File: src/rtl/bcd_display_driver.sv
// Keypad digit capture buffer feeding a time-multiplexed 7-segment display.
// Digits shift in from the right; empty leading positions stay blank.
module bcd_display_driver #(
    parameter int NUM_DIGITS     = 4,
    parameter int SCAN_DIV       = 1000,
    parameter int SEG_ACTIVE_LOW = 0
) (
    input  logic                              clk,
    input  logic                              reset,
    input  logic [3:0]                        bcd_in,
    input  logic                              bcd_valid,
    input  logic                              clear,
    output logic [6:0]                        seg,
    output logic [NUM_DIGITS-1:0]             digit_sel,
    output logic [$clog2(NUM_DIGITS+1)-1:0]   count,
    output logic                              full,
    output logic                              err
);

    localparam int CW = $clog2(NUM_DIGITS + 1);
    localparam int IW = $clog2(NUM_DIGITS);
    localparam int PW = (SCAN_DIV > 1) ? $clog2(SCAN_DIV) : 1;
    localparam logic [3:0] BLANK = 4'hF;

    function automatic logic [6:0] seg_encode(input logic [3:0] code);
        logic [6:0] s;
        case (code)
            4'd0:    s = 7'h3F;
            4'd1:    s = 7'h06;
            4'd2:    s = 7'h5B;
            4'd3:    s = 7'h4F;
            4'd4:    s = 7'h66;
            4'd5:    s = 7'h6D;
            4'd6:    s = 7'h7D;
            4'd7:    s = 7'h07;
            4'd8:    s = 7'h7F;
            4'd9:    s = 7'h6F;
            default: s = 7'h00;
        endcase
        return (SEG_ACTIVE_LOW != 0) ? ~s : s;
    endfunction

    logic [3:0]    digits [NUM_DIGITS];
    logic          valid_q;
    logic [PW-1:0] prescale;
    logic [IW-1:0] scan_idx;
    logic [IW-1:0] scan_idx_next;
    logic          key_edge;
    logic          bad_code;
    logic          scan_tc;

    assign key_edge = bcd_valid & ~valid_q;
    assign bad_code = (bcd_in > 4'd9);
    assign full     = (count == CW'(NUM_DIGITS));
    assign scan_tc  = (prescale == PW'(SCAN_DIV - 1));

    always_comb begin
        scan_idx_next = scan_idx;
        if (scan_tc) begin
            scan_idx_next = (scan_idx == IW'(NUM_DIGITS - 1)) ? '0 : scan_idx + 1'b1;
        end
    end

    always_ff @(posedge clk) begin
        if (reset) begin
            // valid_q starts high so a key held through reset is not taken as a new press
            valid_q   <= 1'b1;
            count     <= '0;
            err       <= 1'b0;
            prescale  <= '0;
            scan_idx  <= '0;
            digit_sel <= {{(NUM_DIGITS-1){1'b0}}, 1'b1};
            seg       <= seg_encode(BLANK);
            for (int i = 0; i < NUM_DIGITS; i++) begin
                digits[i] <= BLANK;
            end
        end else begin
            valid_q <= bcd_valid;
            err     <= key_edge & ~clear & bad_code;

            // clear takes priority and swallows a simultaneous key edge
            if (clear) begin
                count <= '0;
                for (int i = 0; i < NUM_DIGITS; i++) begin
                    digits[i] <= BLANK;
                end
            end else if (key_edge && !bad_code && !full) begin
                count     <= count + 1'b1;
                digits[0] <= bcd_in;
                for (int i = 1; i < NUM_DIGITS; i++) begin
                    digits[i] <= digits[i-1];
                end
            end

            prescale  <= scan_tc ? '0 : prescale + 1'b1;
            scan_idx  <= scan_idx_next;
            // select and segments follow the upcoming index so they switch together
            digit_sel <= {{(NUM_DIGITS-1){1'b0}}, 1'b1} << scan_idx_next;
            seg       <= seg_encode(digits[scan_idx_next]);
        end
    end

endmodule

File: config.mk
export PLATFORM = asap7
export DESIGN_NAME = bcd_display_driver
export DESIGN_NICKNAME = d
export VERILOG_FILES = /design/src/rtl/bcd_display_driver.sv
export SDC_FILE = /design/constraint.sdc
export NUM_CORES = 1
export LEC_CHECK = 0
export BUFFER_PORTS_ARGS = -buffer_cell BUFx2_ASAP7_75t_R
export CORE_ASPECT_RATIO = 0.75
export CORE_MARGIN = 1
export CORE_UTILIZATION = 50
export CORNER = BC
export CTS_BUF_LIST = BUFx4_ASAP7_75t_R
export CTS_CLUSTER_SIZE = 28
export DETAILED_ROUTE_END_ITERATION = 10
export PLACE_DENSITY = 0.69
export SLEW_MARGIN = 15
export SYNTH_ARGS = -nofsm -noshare
export SYNTH_HDL_FRONTEND = slang
export SYNTH_SLANG_ARGS = --single-unit
File: constraint.sdc
# times in ps, capacitances in fF
create_clock -name clk -period 460 [get_ports clk]
set_clock_uncertainty 5 [all_clocks]
set_input_delay 46 -clock clk [delete_from_list [all_inputs] [get_ports clk]]
set_output_delay 46 -clock clk [all_outputs]
set_load 1 [all_outputs]
==> results.sh, run 1 <==
export IMPL_cts_buffers=5
export IMPL_gp_congestion=0.519
export IMPL_drtIter0Drc=39
export IMPL_hold_path_endpoint="err"
export IMPL_ant_nets=0
export IMPL_synth_async_reset_ratio_pct=0
export IMPL_dr_pass1_iters=4
export IMPL_finalHoldViolCount=0
export IMPL_setup_tns_ps=0
export IMPL_core_area_um2=58.1
export IMPL_synth_warnings=1
export IMPL_syn_avg_cell_area_um2=0.130
export IMPL_drcViolationCount=0
export IMPL_p_int_w=0.000183
export IMPL_p_comb_share_pct=5.2
export IMPL_max_freq_ghz=3.46
export IMPL_placed_cell_area_um2=32.3
export IMPL_cts_post_setup_buffers_inserted=0
export IMPL_dpl_hpwl_um=297
export IMPL_ys_flop_type="DFFHQNx1"
export IMPL_wl_per_cell_um=1.38
export IMPL_die_y_um=8.77
export IMPL_arrival_ps=320
export IMPL_die_area_um2=96.8
export IMPL_crit_path_start="scan_idx[1]"
export IMPL_slew_viol_final=0
export IMPL_insertion_delay_ps=42
export IMPL_clkSlewWorstSetupHoldPaths_ps=18
export IMPL_endpoint_kind="flip-flop"
export IMPL_drive_gt1_share_pct=35.2
export IMPL_grt_pass1_vias=1647
export IMPL_cts_tree="built"
export IMPL_rows=24
export IMPL_wl_m2_um=202
export IMPL_critPathKind="reg2reg"
export IMPL_crit_required_ps=491
export IMPL_pwr_share_clk_pct=33.5
export IMPL_synth_seq_area_share_pct=41.9
export IMPL_cts_sinks=44
export IMPL_via_per_inst=5.96
export IMPL_timing_rr_start="scan_idx[1]"
export IMPL_ff2ff_setup_slack_ps=171
export IMPL_wl_um=416
export IMPL_r2r_cells=7
export IMPL_p_leak_nw=21.9
export IMPL_setup_ws_ps=171
export IMPL_ioPinCount=24
export IMPL_min_delay_start="bcd_valid"
export IMPL_switching_power_w=0.0000550
export IMPL_synth_area_leaders="DFFHQNx1 42%, AND2x2 7.4%, NAND2x1 7.4%"
export IMPL_nFillCells=314
export IMPL_drv_cap=0
export IMPL_r2r_end="seg[3]"
export IMPL_num_antenna_cells=0
export IMPL_relSlewSlack_pct=61.5
export IMPL_grt_max_degree=20
export IMPL_initial_utilization_pct=52.7
export IMPL_pre_cts_ws_ps=168
export IMPL_synth_seq_cells=44
export IMPL_worstPathMaxFanout=19
export IMPL_grt_pass1_wl_um=702
export IMPL_num_vias=1793
export IMPL_pwr_density_cell_nw_per_um2=7220
export IMPL_final_common_cell="DFFHQNx1"
export IMPL_m4WireLength_um=30
export IMPL_syn2layout_area_growth_pct=7.91
export IMPL_finalNonFillerCells=301
export IMPL_synth_top_area_share_pct=41.9
export IMPL_fin_nets=260
export IMPL_syn_area_um2=30.6
export IMPL_synthCells=236
export IMPL_post_cts_resized=0
export IMPL_fin_crit_sh_pct=62.9
export IMPL_ys_types=29
export IMPL_mappedNetlistNets=244
export IMPL_port_buffers=23
export IMPL_cts_root_buffer="BUFx4"
export IMPL_hold_buffers=0
export IMPL_finalSetupViolations=0
export IMPL_die_w_um=11.0
export IMPL_routed_wl_m3_um=170
export IMPL_cp_start_kind="flip-flop"
export IMPL_h_tree_depth=2
export IMPL_p_seq_share_pct=61.3
export IMPL_status="completed"
export IMPL_min_period_ps=289
export IMPL_switching_share_pct=23.1
export IMPL_hold_class="in2reg"
export IMPL_min_delay_path_depth=2
export IMPL_dp_cells=293
export IMPL_postLayoutCellArea_um2=33.0
export IMPL_peakVddDrop_mv=1.69
export IMPL_yosys_area_top_type="DFFHQNx1"
export IMPL_mostFrequentLayoutCells="44 x DFFHQNx1, 26 x NAND2x1, 26 x AND2x2"
export IMPL_grt_usage_pct=5.55
export IMPL_tightestPinTransition_ps=123
export IMPL_clockBufferDepth=2
export IMPL_rsz0062_at_grt="false"
export IMPL_grt_ovfl_total=0
power groups by stage:
stage	Sequential (W)	Clock (W)	Combinational, W
5_1_grt	0.000146	0.0000844	0.0000130
3_5_place_dp	0.000152	0	0.0000124
3_3_place_gp	0.000152	0	0.0000124
6_report	0.000146	0.0000798	0.0000124
2_1_floorplan	0.000152	0	0.0000106
4_1_cts	0.000146	0.0000811	0.0000125
per-stage QoR:
step	hold WS [ps]	util, %	power, W
global route	8.49	56.8	0.000244
global placement	33.7	55.5	0.000164
finish	9.61	56.8	0.000238
floorplan	32.2	-	0.000162
detailed placement	33.7	55.5	0.000164
CTS	8.79	56.8	0.000240
sequential cells by signal, summed over array words and instances (netlist names):
signal     flops
digit_sel      4
scan_idx       2
digits        16
valid_q        1
prescale      10
seg            7
err            1
count          3
kinds of logic after synthesis:
| group | count (synthesis) | share of synthesized area, % |
|---|---|---|
| xor gates and xnor gates | 7 | 3.67 |
| and+or+nand+nor | 95 | 28.2 |
| buffers and inverters | 37 | 7.86 |
| DFF | 44 | 41.9 |
| AOI/OAI and AO/OA | 53 | 18.4 |
area by class of cell:
type / count / area, um^2 / share of cell area, %
Inverter: 23 / 1.01 / 3.05
Clock buffer: 6 / 0.612 / 1.86
Timing Repair Buffer: 23 / 1.68 / 5.08
Multi-Input combinational cell: 155 / 15.4 / 46.5
Sequential cell: 44 / 12.8 / 38.9
Tap cell: 48 / 1.40 / 4.24
Clock inverter: 2 / 0.131 / 0.398
how the worst max path moves through the flow:
stage	end	cells past startpoint
floorplan	seg[0]	9
global placement	seg[3]	7
finish	seg[3]	7
detailed placement	seg[3]	7
global route	seg[3]	7
CTS	seg[3]	7
synth_stat cells, types with 3 or more instances:
cell type  instances
NAND2x1           26
AND3x1            11
AOI22x1            4
BUFx6f             4
OA21x2             4
NOR2x1             8
DFFHQNx1          44
XNOR2x2            4
AO21x1            23
INVx1             23
BUFx2              6
AND2x2            26
AOI21x1            4
OR3x1              9
OR4x1              3
BUFx3              3
XOR2x2             3
OAI21x1            5
OR2x2              6
OA211x2           11
worst max-delay path, stage by stage, from the launching register on:
cell,delay (ps)
DFFHQNx1,80
INVx1,42
AO21x1,26
OR3x1,20
OA211x2,41
NAND2x2,26
OA21x2,21
OA211x2,18
per-layer routing:
layer | vias to the layer above | track usage (%) | part of all wire [%]
M6 | 0 | 0 | 0
M4 | 15 | 2.37 | 7.2
M5 | 0 | 2.19 | 3.1
M2 | 914 | 13.6 | 49
M1 | 802 | - | -
M7 | - | 0 | 0
M3 | 62 | 9.12 | 41
(Power assumes the default switching activity.)
==> inputs of run 2 (changes only) <==
--- a/config.mk
+++ b/config.mk
@@ -5,6 +5,7 @@
 export SDC_FILE = /design/constraint.sdc
 export NUM_CORES = 1
 export LEC_CHECK = 0
+export ABC_AREA = 1
 export BUFFER_PORTS_ARGS = -buffer_cell BUFx2_ASAP7_75t_R
 export CORE_ASPECT_RATIO = 0.75
 export CORE_MARGIN = 1
==> constraint.sdc (replaced) <==
# times in ps, capacitances in fF
create_clock -name clk -period 300 [get_ports clk]
set_clock_uncertainty 5 [all_clocks]
set_input_delay 30 -clock clk [delete_from_list [all_inputs] [get_ports clk]]
set_output_delay 30 -clock clk [all_outputs]
set_load 1 [all_outputs]
==> results.sh, run 2 <==
export IMPL_finalNonFillerCells=326
export IMPL_ff2ff_setup_slack_ps=31
export IMPL_cp_start_kind="flip-flop"
export IMPL_rows=25
export IMPL_synth_most_common_cell="INVx1"
export IMPL_syn_area_um2=31.7
export IMPL_top_register="digits"
export IMPL_ant_nets=0
export IMPL_num_antenna_cells=0
export IMPL_dp_cells=313
export IMPL_grt_max_degree=15
export IMPL_cts_tree="built"
export IMPL_crit_required_ps=335
export IMPL_initial_utilization_pct=51.5
export IMPL_synthCells=245
export IMPL_die_area_um2=99.6
export IMPL_dr_pass1_iters=2
export IMPL_worstPathMaxFanout=11
export IMPL_drcViolationCount=0
export IMPL_slew_viol_final=0
export IMPL_p_leak_nw=22.2
export IMPL_wl_um=431
export IMPL_path_cells="NOR2x2 -> NAND3x2 -> NOR2x2 -> NAND2x2 -> NAND2x1 -> NOR2x1 -> OAI21x1 -> NAND2x2 -> NOR2x2 -> OAI21x1 -> NOR2x1"
export IMPL_grt_usage_pct=5.80
export IMPL_rsz0062_at_grt="false"
export IMPL_clkSlewWorstSetupHoldPaths_ps=21
export IMPL_p_seq_share_pct=61.2
export IMPL_r2r_cells=11
export IMPL_largestRegisters="digits x16, prescale x10, seg x7"
export IMPL_routed_wl_m3_um=177
export IMPL_hold_buffers=5
export IMPL_wl_m2_um=209
export IMPL_fin_nets=283
export IMPL_slowest_stage="DFFHQNx1"
export IMPL_cts_sinks=44
export IMPL_endpoint_kind="flip-flop"
export IMPL_gp_congestion=0.550
export IMPL_status="completed"
export IMPL_r2r_end="seg[2]"
export IMPL_clockBufferDepth=2
export IMPL_placed_cell_area_um2=34.5
export IMPL_m4WireLength_um=35
export IMPL_cts_root_buffer="BUFx4"
export IMPL_pwr_density_cell_nw_per_um2=10300
export IMPL_port_buffers=23
export IMPL_ioPinCount=24
export IMPL_mostFrequentLayoutCells="49 x INVx1, 44 x DFFHQNx1, 28 x BUFx2, 23 x NOR2x1, 15 x AOI21x1"
export IMPL_pwr_share_clk_pct=33.1
export IMPL_setup_tns_ps=0
export IMPL_via_per_inst=5.75
export IMPL_timing_rr_start="prescale[5]"
export IMPL_arrival_ps=304
export IMPL_syn2layout_area_growth_pct=12.2
export IMPL_die_y_um=8.90
export IMPL_core_area_um2=61.6
export IMPL_critPathKind="reg2reg"
export IMPL_syn_avg_cell_area_um2=0.129
export IMPL_synth_top_cells_by_count="49 x INVx1, 44 x DFFHQNx1, 23 x NOR2x1, 15 x AOI21x1"
export IMPL_switching_share_pct=24.8
export IMPL_synth_area_leaders="DFFHQNx1 40%, INVx1 6.8%, NOR2x1 6.3%"
export IMPL_min_delay_start="bcd_in[0]"
export IMPL_ys_flop_type="DFFHQNx1"
export IMPL_drive_gt1_share_pct=24.6
export IMPL_postLayoutCellArea_um2=35.6
export IMPL_dpl_hpwl_um=341
export IMPL_synth_warnings=1
export IMPL_min_delay_path_depth=4
export IMPL_p_int_w=0.000275
export IMPL_grt_ovfl_total=0
export IMPL_synth_seq_area_share_pct=40.4
export IMPL_die_w_um=11.2
export IMPL_switching_power_w=0.0000906
export IMPL_critPathMaxStageDelay_ps=51
export IMPL_p_comb_share_pct=5.7
export IMPL_crit_top_cell="NOR2x2"
export IMPL_min_period_ps=269
export IMPL_synth_async_reset_ratio_pct=0
export IMPL_finalHoldViolCount=0
export IMPL_insertion_delay_ps=43
export IMPL_hold_class="in2reg"
export IMPL_finalSetupViolations=0
export IMPL_wl_per_cell_um=1.32
export IMPL_post_cts_resized=0
export IMPL_drv_cap=0
export IMPL_synth_top_area_share_pct=40.4
export IMPL_synth_seq_cells=44
export IMPL_final_common_cell="INVx1"
export IMPL_largest_reg_flops=16
export IMPL_peakVddDrop_mv=2.74
export IMPL_cts_post_setup_buffers_inserted=0
export IMPL_h_tree_depth=2
export IMPL_max_freq_ghz=3.72
export IMPL_mappedNetlistNets=253
export IMPL_routed_top_layer="M5"
export IMPL_yosys_area_top_type="DFFHQNx1"
export IMPL_cts_buffers=5
export IMPL_ys_types=27
export IMPL_num_vias=1875
export IMPL_fin_crit_sh_pct=89.6
export IMPL_grt_pass1_vias=1702
export IMPL_grt_pass1_wl_um=746
export IMPL_drtIter0Drc=25
export IMPL_hold_path_endpoint="digits[0][0]"
export IMPL_power_w=0.000366
export IMPL_nFillCells=331
export IMPL_tightestPinTransition_ps=103
export IMPL_relSlewSlack_pct=67.8
run 2: area by class of cell:
type                       instances  area, um^2  share of cell area [%]
sequential                        44        12.8                    36.0
clock inverter                     3       0.233                   0.655
tap                               50        1.46                    4.09
timing repair buffer              29        2.13                    5.98
multi-input combinational        143        16.1                    45.3
inverter                          52        2.32                    6.51
clock buffer                       5       0.510                    1.43
run 2: power groups by stage:
| stage | Clock, W | Sequential, W | Combinational (W) |
|---|---|---|---|
| floorplan | 0 | 0.000233 | 0.0000160 |
| global placement | 0 | 0.000233 | 0.0000194 |
| detailed placement | 0 | 0.000233 | 0.0000194 |
| CTS | 0.000123 | 0.000224 | 0.0000209 |
| global route | 0.000128 | 0.000224 | 0.0000219 |
| finish | 0.000121 | 0.000224 | 0.0000208 |
run 2: how the worst max path moves through the flow:
stage	cells past startpoint	slack (ps)	end	from
after floorplan	12	50	seg[0]	prescale[5]
after global placement	11	31	seg[4]	prescale[5]
after detailed placement	11	26	seg[5]	prescale[5]
after CTS	11	32	seg[4]	prescale[5]
after global routing	11	19	seg[5]	prescale[5]
final	11	31	seg[2]	prescale[5]
run 2: cells by family after synthesis:
kind of cell | synth area share [%]
flops | 40.4
xor+xnor | 1.52
compound gates | 22.2
buf+inv | 8.73
simple gates | 27.1
run 2: stage by stage:
stage	worst slack (ps)	hold slack (ps)	util (%)
2_1_floorplan	50.4	25.7	-
3_3_place_gp	30.7	31.5	56.0
3_5_place_dp	26.4	31.6	56.0
4_1_cts	31.7	3.07	57.8
5_1_grt	18.9	2.47	57.8
6_report	31.2	2.37	57.8
run 2: metal layers:
layer,GRT usage (%),up-vias
M6,0,0
M2,14.9,961
M4,2.74,12
M5,1.43,0
M1,-,843
M3,9.42,59
M7,0,-
run 2: worst max-delay path, delay by kind of cell, from the launching register on:
kind | cells | cell delay, ps
simple gates | 9 | 169
flops | 1 | 51
compound gates | 2 | 38
